===== src/rtl/ddr2_pll_reset_ctrl.sv =====
// ddr2_pll_reset_ctrl
// Sequences the reset of a DDR2 PLL from its reference clock: pulses the PLL
// reset, waits (with timeout and retry) for lock, requires a run of stable
// lock before releasing the downstream reset, and falls back to waiting for
// lock whenever the PLL loses lock while running. Lock losses and lock
// timeouts are counted in saturating 8-bit counters.
module ddr2_pll_reset_ctrl #(
    parameter int unsigned PLL_RST_CYCLES = 8,
    parameter int unsigned LOCK_TIMEOUT   = 1024,
    parameter int unsigned STABLE_CYCLES  = 64
) (
    input  logic       CLK,
    input  logic       RST_N,
    input  logic       PLL_LOCKED,
    output logic       PLL_RST,
    output logic       RST_N_OUT,
    output logic [7:0] RELOCK_CNT,
    output logic [7:0] TIMEOUT_CNT
);

    // Last counter value of each timed state; the FSM leaves on this value.
    localparam logic [15:0] PLL_RST_LAST = 16'(PLL_RST_CYCLES - 32'd1);
    localparam logic [15:0] LOCK_LAST    = 16'(LOCK_TIMEOUT - 32'd1);
    localparam logic [15:0] STABLE_LAST  = 16'(STABLE_CYCLES - 32'd1);

    typedef enum logic [1:0] {
        ST_RESET_PLL = 2'd0,
        ST_WAIT_LOCK = 2'd1,
        ST_STABILIZE = 2'd2,
        ST_RUN       = 2'd3
    } state_e;

    // Saturating increment for the event counters: holds at 255, never wraps.
    function automatic logic [7:0] sat_inc8(input logic [7:0] value);
        logic [7:0] result;
        if (value == 8'hFF) begin
            result = value;
        end else begin
            result = value + 8'd1;
        end
        return result;
    endfunction

    state_e      state_q;
    state_e      state_d;
    logic [15:0] cnt_q;
    logic [15:0] cnt_d;
    logic [15:0] term_d;
    logic        sync_meta_q;
    logic        lock_sync_q;
    logic        pll_rst_q;
    logic        pll_rst_d;
    logic        rst_n_out_q;
    logic        rst_n_out_d;
    logic [7:0]  relock_q;
    logic [7:0]  relock_d;
    logic [7:0]  timeout_q;
    logic [7:0]  timeout_d;

    // Two-flop synchronizer bringing the asynchronous lock flag into CLK.
    always_ff @(posedge CLK or negedge RST_N) begin
        if (!RST_N) begin
            sync_meta_q <= 1'b0;
            lock_sync_q <= 1'b0;
        end else begin
            sync_meta_q <= PLL_LOCKED;
            lock_sync_q <= sync_meta_q;
        end
    end

    // Next-state, event-counter and cycle-counter logic for the reset FSM.
    always_comb begin
        state_d   = state_q;
        relock_d  = relock_q;
        timeout_d = timeout_q;
        cnt_d     = cnt_q;
        term_d    = 16'd0;

        case (state_q)
            ST_RESET_PLL: begin
                term_d = PLL_RST_LAST;
                if (cnt_q >= PLL_RST_LAST) begin
                    state_d = ST_WAIT_LOCK;
                end else begin
                    state_d = ST_RESET_PLL;
                end
            end
            ST_WAIT_LOCK: begin
                term_d = LOCK_LAST;
                // Lock is tested first so a lock arriving on the timeout
                // cycle wins over the retry.
                if (lock_sync_q) begin
                    state_d = ST_STABILIZE;
                end else if (cnt_q >= LOCK_LAST) begin
                    state_d   = ST_RESET_PLL;
                    timeout_d = sat_inc8(timeout_q);
                end else begin
                    state_d = ST_WAIT_LOCK;
                end
            end
            ST_STABILIZE: begin
                term_d = STABLE_LAST;
                if (!lock_sync_q) begin
                    state_d = ST_WAIT_LOCK;
                end else if (cnt_q >= STABLE_LAST) begin
                    state_d = ST_RUN;
                end else begin
                    state_d = ST_STABILIZE;
                end
            end
            ST_RUN: begin
                term_d = 16'd0;
                if (!lock_sync_q) begin
                    state_d  = ST_WAIT_LOCK;
                    relock_d = sat_inc8(relock_q);
                end else begin
                    state_d = ST_RUN;
                end
            end
            default: begin
                term_d  = 16'd0;
                state_d = ST_RESET_PLL;
            end
        endcase

        // Every transition restarts the count; RUN does not count at all, and
        // the other states stop at their terminal value so the count cannot wrap.
        if (state_d != state_q) begin
            cnt_d = 16'd0;
        end else if (state_q == ST_RUN) begin
            cnt_d = cnt_q;
        end else if (cnt_q < term_d) begin
            cnt_d = cnt_q + 16'd1;
        end else begin
            cnt_d = cnt_q;
        end
    end

    // Output decode from the next state so the registered outputs change on
    // the same edge as the state register.
    always_comb begin
        pll_rst_d   = 1'b0;
        rst_n_out_d = 1'b0;
        if (state_d == ST_RESET_PLL) begin
            pll_rst_d = 1'b1;
        end else begin
            pll_rst_d = 1'b0;
        end
        if (state_d == ST_RUN) begin
            rst_n_out_d = 1'b1;
        end else begin
            rst_n_out_d = 1'b0;
        end
    end

    // State, counters and registered outputs.
    always_ff @(posedge CLK or negedge RST_N) begin
        if (!RST_N) begin
            state_q     <= ST_RESET_PLL;
            cnt_q       <= 16'd0;
            pll_rst_q   <= 1'b1;
            rst_n_out_q <= 1'b0;
            relock_q    <= 8'd0;
            timeout_q   <= 8'd0;
        end else begin
            state_q     <= state_d;
            cnt_q       <= cnt_d;
            pll_rst_q   <= pll_rst_d;
            rst_n_out_q <= rst_n_out_d;
            relock_q    <= relock_d;
            timeout_q   <= timeout_d;
        end
    end

    assign PLL_RST     = pll_rst_q;
    assign RST_N_OUT   = rst_n_out_q;
    assign RELOCK_CNT  = relock_q;
    assign TIMEOUT_CNT = timeout_q;

endmodule


===== config.mk =====
export PLATFORM = asap7
export DESIGN_NAME = ddr2_pll_reset_ctrl
export DESIGN_NICKNAME = d
export VERILOG_FILES = /design/src/rtl/ddr2_pll_reset_ctrl.sv
export SDC_FILE = /design/constraint.sdc
export NUM_CORES = 1
export LEC_CHECK = 0
export BUFFER_PORTS_ARGS = -buffer_cell BUFx2_ASAP7_75t_R
export CAP_MARGIN = 40
export CORE_ASPECT_RATIO = 0.9
export CORE_MARGIN = 1
export CORE_UTILIZATION = 59
export CORNER = BC
export DETAILED_ROUTE_END_ITERATION = 6
export PLACE_DENSITY = 0.93
export SYNTH_ARGS = -nofsm -noshare
export SYNTH_HDL_FRONTEND = slang
export SYNTH_SLANG_ARGS = --single-unit

===== constraint.sdc =====
# times in ps, capacitances in fF
create_clock -name CLK -period 250 [get_ports CLK]
set_input_delay 0 -clock CLK [delete_from_list [all_inputs] [get_ports CLK]]
set_output_delay 0 -clock CLK [all_outputs]
set_load 10 [all_outputs]

==> reports/summary.txt, run 1 <==
Final Wtd Congestion: 0.5370
Top Usage Layer GRT: M3
Root Buffer: BUFx2
Final ANT Viol Nets: 0
GR Util All Layers: 7.561%
First-pass DRT Iterations: 4
Fin crit share: 93.80%
Routed vias/inst: 6.373
Starting Density: 60.34%
M3 GRT Util: 16.05%
Internal: 322.5 uW
R2r startpoint: cnt_q[1]$_DFFE_PN0P_
Gr ovfl total: 0
First-pass GRT wire length: 783 um
GR Layer Usage M2: 15.81%
Yosys cell types: 29
Row Count: 24
Crit Path Max Fanout: 7
Wl on M2: 161 um
Input/output buffers: 20
Status: complete, no violations
Die width: 9.326 um
Post-DP HPWL: 345.2 um
Post-CTS sizing: 0
Synth area leader: DFFASRHQNx1
Mean Syn Cell Area: 0.1584 sq um
GR Util M4: 2.454%
Seq pwr share: 40.4%
Switching power: 238.6 uW
Filler cells: 234
Sw Share: 42.52%
Finished Layout Cells: 303
Reg-to-reg critical path endpoint: TIMEOUT_CNT[5]$_DFFE_PN0P_
Core Area: 47.24 sq um
WS Path Type: reg2reg
Synth Instances: 180
Die Footprint: 80.14 sq um
Share of the synthesized area in the top cell type: 50.54%
Netlist Area Pre-Place: 28.50 sq um
Clock Latency Late Sink: 38 ps
Maximum VDD drop: 4.480 mV
Worst Hold Class: in2async
Fin nets: 257
Worst Tran Pin Value: 118.4 ps
CP Buf/Inv Count: 0
Die height: 8.593 um
ANT cells: 0
Worst stage delay on the critical path: 55 ps
DRT iter0 DRCs: 8
Post-DR wirelength/cell: 1.551 um
Number of global-route vias before repair: 1799
M3 routed WL: 253 um
Path depth of the worst reg2reg path: 5
CP top delay family: simple AND/OR/NAND/NOR gates
Rel. slew slack: 63.00%
P_leak: 16.48 nW
H-tree depth: 2
# Max-Cap Violations: 0
Clk network pwr share: 20.0%
Num CTS Buffers: 5
Clk slew on worst S/H paths: 25 ps
YS warnings: 1
Max Freq: 4265 MHz
Slowest CP cell: DFFASRHQNx1
Fin crit period: 234.5 ps
Flop2flop setup slack: 16 ps
Final hold vios: 0
Req. time, crit path: 275 ps
Worst-path cell chain: OR4x1, OR5x1, AOI221x1, AND3x1, XNOR2x1
Setup TNS: 0 ps
Clock Path Buffers: 2
I/O Pins: 21
Clock Skew: 3.442 ps
Cell Count Post-Placement: 285
WL final: 470 um
Largest net degree at the start of global routing: 38
Critical path data arrival time: 260 ps
Sink Count: 38
Residual DRC count: 0
M4 Wirelength: 42 um
Fraction of layout cells with a size suffix above 1: 34.12%
Final Setup Violations: 0
Fraction of the yosys area taken by sequential cells: 50.54%
P per Cell Area: 16380 mW/mm^2
Layout area overhead: 20.15%
Top post-synthesis cells by area: DFFASRHQNx1, XNOR2x2, OA211x2, XOR2x2, INVx1
Via count: 1931
Logic pwr share: 39.6%
Crit path launch type: register
RSZ-0062 raised after global routing: no
Crit. End Element: register
Slew Limit Fails: 0
Yosys reg bits: 38
CTS tree: done
## metrics by stage
step	total power [mW]	hold WS [ps]	setup slack, ps	area (sq um)	util, %
5_1_grt	0.5807	4.108	10.53	34.25	72.50
3_5_place_dp	0.4502	1.119	21.72	32.94	69.72
2_1_floorplan	0.4245	-25.79	28.27	30.12	-
6_report	0.5611	5.320	15.51	34.25	72.50
4_1_cts	0.5636	3.787	17.67	34.25	72.50
3_3_place_gp	0.4460	1.099	25.60	32.94	69.72
## Yosys cell counts
library cell,number
OA21x2,8
OR2x4,1
BUFx2,3
OAI21x1,7
DFFASRHQNx1,38
AND2x2,1
XNOR2x1,3
OR5x1,4
NOR3x1,1
AND3x1,5
OR4x1,8
OA211x2,10
AO21x1,4
OR3x2,1
OR2x2,4
BUFx4f,1
XOR2x2,7
AND3x2,2
BUFx6f,1
AO21x2,1
INVx1,25
XNOR2x2,9
AND4x1,5
NAND2x1,6
TIEHIx1,1
NOR2x1,7
AOI21x1,5
OR3x1,11
AOI221x1,1
## cell type report
| type | instances | area, sq um | area share (%) |
|---|---|---|---|
| Tap cell | 48 | 1.400 | 4.087 |
| Timing Repair Buffer | 35 | 2.624 | 7.663 |
| Tie cell | 38 | 1.662 | 4.853 |
| Sequential cell | 38 | 14.41 | 42.06 |
| Clock inverter | 1 | 0.07290 | 0.2129 |
| Inverter | 25 | 1.094 | 3.193 |
| Multi-Input combinational cell | 111 | 12.48 | 36.44 |
| Clock buffer | 7 | 0.5103 | 1.490 |
## power groups by stage
| stage | registers (mW) | clock network [mW] | logic [mW] |
|---|---|---|---|
| after floorplan | 0.221 | 0 | 0.203 |
| after global placement | 0.230 | 0 | 0.216 |
| after detailed placement | 0.232 | 0 | 0.218 |
| after CTS | 0.227 | 0.114 | 0.223 |
| after global routing | 0.229 | 0.120 | 0.231 |
| final | 0.227 | 0.112 | 0.222 |
## registers in the layout, indices dropped and copies added (netlist names)
name / flops
RST_N_OUT: 1
PLL_RST: 1
lock_sync_q: 1
state_q: 2
TIMEOUT_CNT: 8
sync_meta_q: 1
RELOCK_CNT: 8
cnt_q: 16
## worst max-delay path by stage
stage | startpoint | to | slack, ps | cells after the start
finish | cnt_q[1]$_DFFE_PN0P_ | TIMEOUT_CNT[5]$_DFFE_PN0P_ | 16 | 5
detailed placement | cnt_q[1]$_DFFE_PN0P_ | TIMEOUT_CNT[6]$_DFFE_PN0P_ | 22 | 5
CTS | cnt_q[1]$_DFFE_PN0P_ | TIMEOUT_CNT[6]$_DFFE_PN0P_ | 18 | 5
global placement | cnt_q[1]$_DFFE_PN0P_ | TIMEOUT_CNT[3]$_DFFE_PN0P_ | 26 | 5
global route | cnt_q[1]$_DFFE_PN0P_ | TIMEOUT_CNT[3]$_DFFE_PN0P_ | 11 | 5
floorplan | cnt_q[0]$_DFFE_PN0P_ | TIMEOUT_CNT[5]$_DFFE_PN0P_ | 28 | 5
## layout by cell type, fill, tap and decap left out
cell,count
AND2x2,1
AOI21x1,5
INVx1,25
AO21x1,4
XOR2x2,7
OA211x2,10
NOR3x1,1
OR5x1,4
DFFASRHQNx1,38
BUFx3,5
OR2x2,4
XNOR2x2,9
OR3x2,1
TIEHIx1,38
AND4x1,5
BUFx2,37
AND3x2,2
XNOR2x1,3
OAI21x1,7
OR3x1,11
OR2x4,1
NAND2x1,6
AOI221x1,1
OA21x2,8
OR4x1,8
AO21x2,1
AND3x1,5
NOR2x1,7
INVx3,1
## metal layers
layer  up-vias  share of wire [%]
M1         720                  -
M2        1082                 34
M3         111                 54
M4          18                8.9
M5           0                2.6
M6           0                  0
M7           -                  0
## worst reg2reg max path: stages (launching register included)
cell,delay (ps)
DFFASRHQNx1,55
OR4x1,39
OR5x1,43
AOI221x1,37
AND3x1,31
XNOR2x1,17
## cells by family after synthesis
| family | after synthesis | share of synthesized area [%] |
|---|---|---|
| AO/OA/AOI/OAI | 36 | 14.17 |
| XOR/XNOR | 19 | 10.84 |
| buffers and inverters | 30 | 5.524 |
| flip-flops | 38 | 50.54 |
| other | 1 | 0.1535 |
| AND/OR/NAND/NOR | 56 | 18.77 |
## timing repair
item | CTS | global route
hold endpoints to repair | 39 | 0
setup buffers | 0 | 0
hold buffers | 10 | 0
(Power assumes the default switching activity.)
==> run 2, diff against run 1 <==
--- a/config.mk
+++ b/config.mk
@@ -13,6 +13,7 @@
 export CORNER = BC
 export DETAILED_ROUTE_END_ITERATION = 6
 export PLACE_DENSITY = 0.93
+export SETUP_SLACK_MARGIN = 30.0
 export SYNTH_ARGS = -nofsm -noshare
 export SYNTH_HDL_FRONTEND = slang
 export SYNTH_SLANG_ARGS = --single-unit
==> run 2 against run 1 <==
  * Critical path depth stayed put
  * Total power is 11% higher
  * Wire length is 0.64% lower
  * Critical endpoint is now TIMEOUT_CNT[3]$_DFFE_PN0P_
  * Core utilization is 2.5 points higher
  * Count of clock-buffer cells in the layout is 1 higher
  * Sequential power is 3% lower
  * Register-to-register slack better by 19 ps
  * Flip-flop and latch count stayed put
  * Die area stayed put
  * Via count is 0.10% higher
  * Final cell count is 3.0% higher
==> reports/summary.txt, run 2 (same netlist as run 1, synthesis figures left out) <==
Status: complete, no violations
Post-DP HPWL: 331 um (-4.1%)
Clk network pwr share: 24.0% (+4.0 points)
CP Buf/Inv Count: 0 (unchanged)
Max Freq: 4634 MHz (+8.7%)
P per Cell Area: 17650 mW/mm^2 (+7.8%)
Core Area: 47.24 sq um (unchanged)
Die width: 9.326 um (unchanged)
WS Path Type: reg2reg
Final ANT Viol Nets: 0 (unchanged)
Internal: 379.9 uW (+18%)
Fin crit share: 86.32% (-7.5 points)
Post-DR wirelength/cell: 1.497 um (-3.5%)
Fraction of layout cells with a size suffix above 1: 37.12% (+3.0 points)
Worst Hold Class: in2reg
Switching power: 245.6 uW (+2.9%)
First-pass GRT wire length: 775 um (-1.0%)
Worst stage delay on the critical path: 55 ps (about the same)
Layout area overhead: 24.30%
Number of global-route vias before repair: 1768 (-1.7%)
ANT cells: 0 (unchanged)
Slew Limit Fails: 0 (unchanged)
Starting Density: 60.34% (unchanged)
Register area: 14.41 sq um (unchanged)
Final hold vios: 0 (unchanged)
Worst-path cell chain: OR3x1, OR5x1, AOI221x1, AND3x2, XNOR2x1
Clock Skew: 3.655 ps (+0.2128 ps)
Filler cells: 225 (-3.8%)
Worst Tran Pin Value: 121.7 ps (+3.277 ps)
Critical path data arrival time: 241 ps (-19 ps)
Sw Share: 39.26% (-3.3 points)
Crit. End Element: register
Cell Area, Placed: 32.88 sq um (-0.18%)
Most flops, register: cnt_q
# Max-Cap Violations: 0 (unchanged)
Residual DRC count: 0 (unchanged)
Rel. slew slack: 61.98% (-1.0 points)
RSZ-0062 raised after global routing: yes
Die Footprint: 80.14 sq um (unchanged)
Commonest cells after routing, fill and taps aside: DFFASRHQNx1, TIEHIx1, BUFx2
Final Setup Violations: 0 (unchanged)
Crit path launch type: register
I/O Pins: 21 (unchanged)
Gr ovfl total: 0 (unchanged)
H-tree depth: 2 (unchanged)
Maximum VDD drop: 5.497 mV (+23%)
Multi-input gate area: 12.61 sq um (+1.1%)
Logic pwr share: 40.8% (+1.2 points)
DRT iter0 DRCs: 39 (+31)
Fin area: 35.43 sq um (+3.4%)
Fin nets: 266 (+3.5%)
Crit Path Max Fanout: 6 (-1)
Input/output buffers: 20 (unchanged)
First-pass DRT Iterations: 4 (unchanged)
Root Buffer: BUFx2
Seq pwr share: 35.2% (-5.2 points)
Clock Path Buffers: 2 (unchanged)
Die height: 8.593 um (unchanged)
CTS tree: done
CP top delay family: simple AND/OR/NAND/NOR gates
Row Count: 24 (unchanged)
Slowest CP cell: DFFASRHQNx1
GR Util All Layers: 7.394% (-0.17 points)
P_leak: 17.96 nW (+9.0%)
Fin crit period: 215.8 ps (-18.70 ps)
Via count: 1933 (+0.10%)
Req. time, crit path: 275 ps (about the same)
WL final: 467 um (-0.64%)
Num CTS Buffers: 5 (unchanged)
Routed vias/inst: 6.196 (-2.8%)
Largest net degree at the start of global routing: 38 (unchanged)
Clock Latency Late Sink: 39 ps (about the same)
Sink Count: 38 (unchanged)
Max FFs per register: 16 (unchanged)
Setup TNS: 0 ps (unchanged)
Clk slew on worst S/H paths: 26 ps (about the same)
Final Wtd Congestion: 0.5388 (+0.34%)
## run 2: layout make-up
class	count	area share, %
flip-flops and latches	38	40.66
multi-input cells	111	35.60
repair buffers	44	9.630
tie cells	38	4.691
well taps	48	3.951
inverters	25	3.086
clock buffers	8	2.387
## run 2: worst register-to-register path, delay by kind of cell (launching register included)
kind / cells / stage delay (ps)
flops: 1 / 55
compound gates: 1 / 31
xor+xnor: 1 / 17
simple gates: 3 / 100
## run 2: timing repair
item | in CTS | in global routing
gates resized for setup | 0 | 1
pin swaps | 0 | 2
cloned | 0 | 0
hold buffers | 10 | 0
setup buffers | 3 | 7
setup endpoints to repair | 6 | 17
endpoints found under the hold margin | 39 | 0
## run 2: layer usage
layer	GRT usage (%)	vias to the layer above	wire [um]
M5	1.992	0	9
M3	15.16	116	244
M4	2.556	17	52
M7	0	-	0
M2	16.33	1064	160
M1	-	736	-
M6	0	0	0
## run 2: path summary, 6_finish.rpt
check	startpoint	end	slack (ps)	cells after the start
worst min register to register	sync_meta_q$_DFF_PN0_	lock_sync_q$_DFF_PN0_	31	1
worst max register to register	cnt_q[6]$_DFFE_PN0P_	TIMEOUT_CNT[3]$_DFFE_PN0P_	34	5
min in group asynchronous	RST_N	PLL_RST$_DFF_PN1_	6	6
worst max-delay path	cnt_q[6]$_DFFE_PN0P_	TIMEOUT_CNT[3]$_DFFE_PN0P_	34	5
worst min-delay path	PLL_LOCKED	sync_meta_q$_DFF_PN0_	6	5
max in group asynchronous	RST_N	cnt_q[2]$_DFFE_PN0P_	185	6
## run 2: power by group through the flow
stage,Sequential (mW),Clock (mW),Combinational (mW)
3_3_place_gp,0.233,0,0.208
6_report,0.220,0.150,0.255
5_1_grt,0.222,0.158,0.265
3_5_place_dp,0.234,0,0.211
4_1_cts,0.223,0.150,0.229
2_1_floorplan,0.221,0,0.203
## run 2: per-stage QoR
stage               std cells  worst slack, ps  utilization [%]  hold slack, ps  power (mW)
floorplan                 217            28.97                -          -25.79      0.4245
detailed placement        284            20.25            69.60           1.137      0.4450
finish                    312            34.21            75.00           5.810      0.6255
global placement          284            22.58            69.60           1.101      0.4416
global route              312            29.26            75.00           4.819      0.6445
CTS                       305            30.18            73.49           4.234      0.6029
==> run 3, diff against run 2 <==
--- a/config.mk
+++ b/config.mk
@@ -13,6 +13,7 @@
 export CORNER = BC
 export DETAILED_ROUTE_END_ITERATION = 6
 export PLACE_DENSITY = 0.93
+export RECOVER_POWER = 100
 export SETUP_SLACK_MARGIN = 30.0
 export SYNTH_ARGS = -nofsm -noshare
 export SYNTH_HDL_FRONTEND = slang
==> run 3 against run 2 <==
  * Hold slack gained 0.11 ps
  * Design area shrank 0.16%
  * Final cell count is the same
  * Core utilization shrank 0.12 points
  * Maximum frequency shrank 0.25%
  * Clock power is essentially flat
  * Via count grew 0.16%
  * Largest power group unchanged
  * Highest routed layer unchanged
==> reports/summary.txt, run 3 (same netlist as run 1, synthesis figures left out) <==
Crit path launch type: register
Number of global-route vias before repair: 1768 (unchanged)
WL final: 468 um (+0.21%)
Slowest CP cell: DFFASRHQNx1
GR Layer Usage M2: 16.33% (unchanged)
Multi-input gate area: 12.57 sq um (-0.35%)
Fin crit period: 216.3 ps (+0.5464 ps)
CP Buf/Inv Count: 0 (unchanged)
Final ANT Viol Nets: 0 (unchanged)
Flop2flop setup slack: 34 ps (about the same)
First-pass GRT wire length: 775 um (unchanged)
Filler cells: 228 (+1.3%)
Sink Count: 38 (unchanged)
First-pass DRT Iterations: 4 (unchanged)
Sw Share: 39.26% (about the same)
GR Util M4: 2.556% (unchanged)
Die height: 8.593 um (unchanged)
Post-DR wirelength/cell: 1.500 um (+0.21%)
Gr ovfl total: 0 (unchanged)
Die width: 9.326 um (unchanged)
Worst stage delay on the critical path: 55 ps (about the same)
Register area: 14.41 sq um (unchanged)
Fin crit share: 86.54% (+0.22 points)
Seq pwr share: 35.2% (about the same)
Critical path data arrival time: 242 ps (about the same)
DRT iter0 DRCs: 39 (unchanged)
P_leak: 17.84 nW (-0.67%)
Core Area: 47.24 sq um (unchanged)
Post-DP HPWL: 331 um (unchanged)
Fin worst setup slack: 33.66 ps (-0.5464 ps)
RSZ-0062 raised after global routing: yes
M3 GRT Util: 15.16% (unchanged)
Logic pwr share: 40.8% (about the same)
Setup TNS: 0 ps (unchanged)
Clock Path Buffers: 2 (unchanged)
# Max-Cap Violations: 0 (unchanged)
Clock Skew: 3.479 ps (-0.1758 ps)
CTS tree: done
P per Cell Area: 17680 mW/mm^2 (+0.16%)
Root Buffer: BUFx2
Most flops, register: cnt_q
Clk slew on worst S/H paths: 25 ps (about the same)
Clk network pwr share: 24.0% (about the same)
Final hold vios: 0 (unchanged)
Pre-CTS setup slack: 20.25 ps (unchanged)
Input/output buffers: 20 (unchanged)
Switching power: 245.5 uW (about the same)
Worst Hold Class: in2async
Via count: 1936 (+0.16%)
Min Hold Slack: 5.920 ps (+0.1102 ps)
M3 routed WL: 245 um (+0.41%)
Top Usage Layer GRT: M2
Clock Latency Late Sink: 39 ps (about the same)
Fraction of layout cells with a size suffix above 1: 35.98% (-1.1 points)
Finished Layout Cells: 312 (unchanged)
Req. time, crit path: 275 ps (about the same)
Path depth of the worst reg2reg path: 5 (unchanged)
Max FFs per register: 16 (unchanged)
Crit. End Element: register
Internal: 379.9 uW (about the same)
Worst-path cell chain: OR3x1, OR5x1, AOI221x1, AND3x1, XNOR2x1
Routed vias/inst: 6.205 (+0.16%)
CP top delay family: simple AND/OR/NAND/NOR gates
Stages on worst setup path: 5 (unchanged)
Commonest cells after routing, fill and taps aside: DFFASRHQNx1, TIEHIx1, BUFx2
Final Wtd Congestion: 0.5388 (unchanged)
Worst Tran Pin Value: 121.7 ps (-0.004623 ps)
Starting Density: 60.34% (unchanged)
I/O Pins: 21 (unchanged)
Crit Path Max Fanout: 6 (unchanged)
Cell Count Post-Placement: 284 (unchanged)
WS Path Type: reg2reg
Wl on M2: 159 um (-0.63%)
Die Footprint: 80.14 sq um (unchanged)
Rel. slew slack: 61.98% (about the same)
ANT cells: 0 (unchanged)
M4 Wirelength: 54 um (+3.8%)
Largest net degree at the start of global routing: 38 (unchanged)
Maximum VDD drop: 5.500 mV (about the same)
Row Count: 24 (unchanged)
Layout area overhead: 24.09%
Slew Limit Fails: 0 (unchanged)
H-tree depth: 2 (unchanged)
Final Setup Violations: 0 (unchanged)
Num CTS Buffers: 5 (unchanged)
Max Freq: 4622 MHz (-0.25%)
GR Util All Layers: 7.394% (unchanged)
Status: complete, no violations
Residual DRC count: 0 (unchanged)
Fin nets: 266 (unchanged)
[run 3: changes by cell type in the layout (fill, tap and decap cells not counted)]
| cell | change |
|---|---|
| AND3x1 | +2 |
| AND3x2 | -2 |
| AO21x1 | +1 |
| AO21x2 | -1 |
| BUFx2 | +1 |
| BUFx3 | -1 |
[run 3: tightest hold or removal path, stage by stage]
cell	delay, ps
BUFx2	10
BUFx2	11
BUFx2	11
BUFx2	11
BUFx2	12
BUFx2	13
[run 3: area by class of cell]
type	instances	area share (%)
clock buffers	8	2.391
multi-input cells	111	35.53
flip-flops and latches	38	40.73
tie cells	38	4.699
inverters	25	3.092
repair buffers	44	9.604
well taps	48	3.957
[run 3: power groups by stage]
stage	clock network (mW)	registers (mW)	logic (mW)
after CTS	0.150	0.223	0.229
after global placement	0	0.233	0.208
after global routing	0.158	0.222	0.265
after floorplan	0	0.221	0.203
after detailed placement	0	0.234	0.211
final	0.150	0.220	0.255
[run 3: final timing paths]
path / from / to
setup / recovery: cnt_q[6]$_DFFE_PN0P_ / TIMEOUT_CNT[3]$_DFFE_PN0P_
hold / removal: RST_N / PLL_RST$_DFF_PN1_
setup reg to reg: cnt_q[6]$_DFFE_PN0P_ / TIMEOUT_CNT[3]$_DFFE_PN0P_
hold reg to reg: sync_meta_q$_DFF_PN0_ / lock_sync_q$_DFF_PN0_
max in group asynchronous: RST_N / cnt_q[2]$_DFFE_PN0P_
min in group CLK: PLL_LOCKED / sync_meta_q$_DFF_PN0_
[run 3: metal layers]
metal	vias to the layer above	share of wire, %
M1	736	-
M2	1057	34
M3	126	52
M4	17	12
M5	0	1.9
M6	0	0
M7	-	0
[run 3: what timing repair did]
action                                  in CTS  in global routing
hold endpoints to repair                    39                  0
pin swaps                                    0                  2
endpoints found under the setup margin       6                 17
resized for setup                            0                  1
setup buffers                                3                  7
hold buffers                                10                  0
[run 3: stage by stage]
step	util (%)	power, mW	cell area (sq um)
final	74.88	0.6255	35.37
after global routing	74.88	0.6445	35.37
after CTS	73.49	0.6029	34.72
after detailed placement	69.60	0.4450	32.88
after global placement	69.60	0.4416	32.88
after floorplan	-	0.4245	30.15
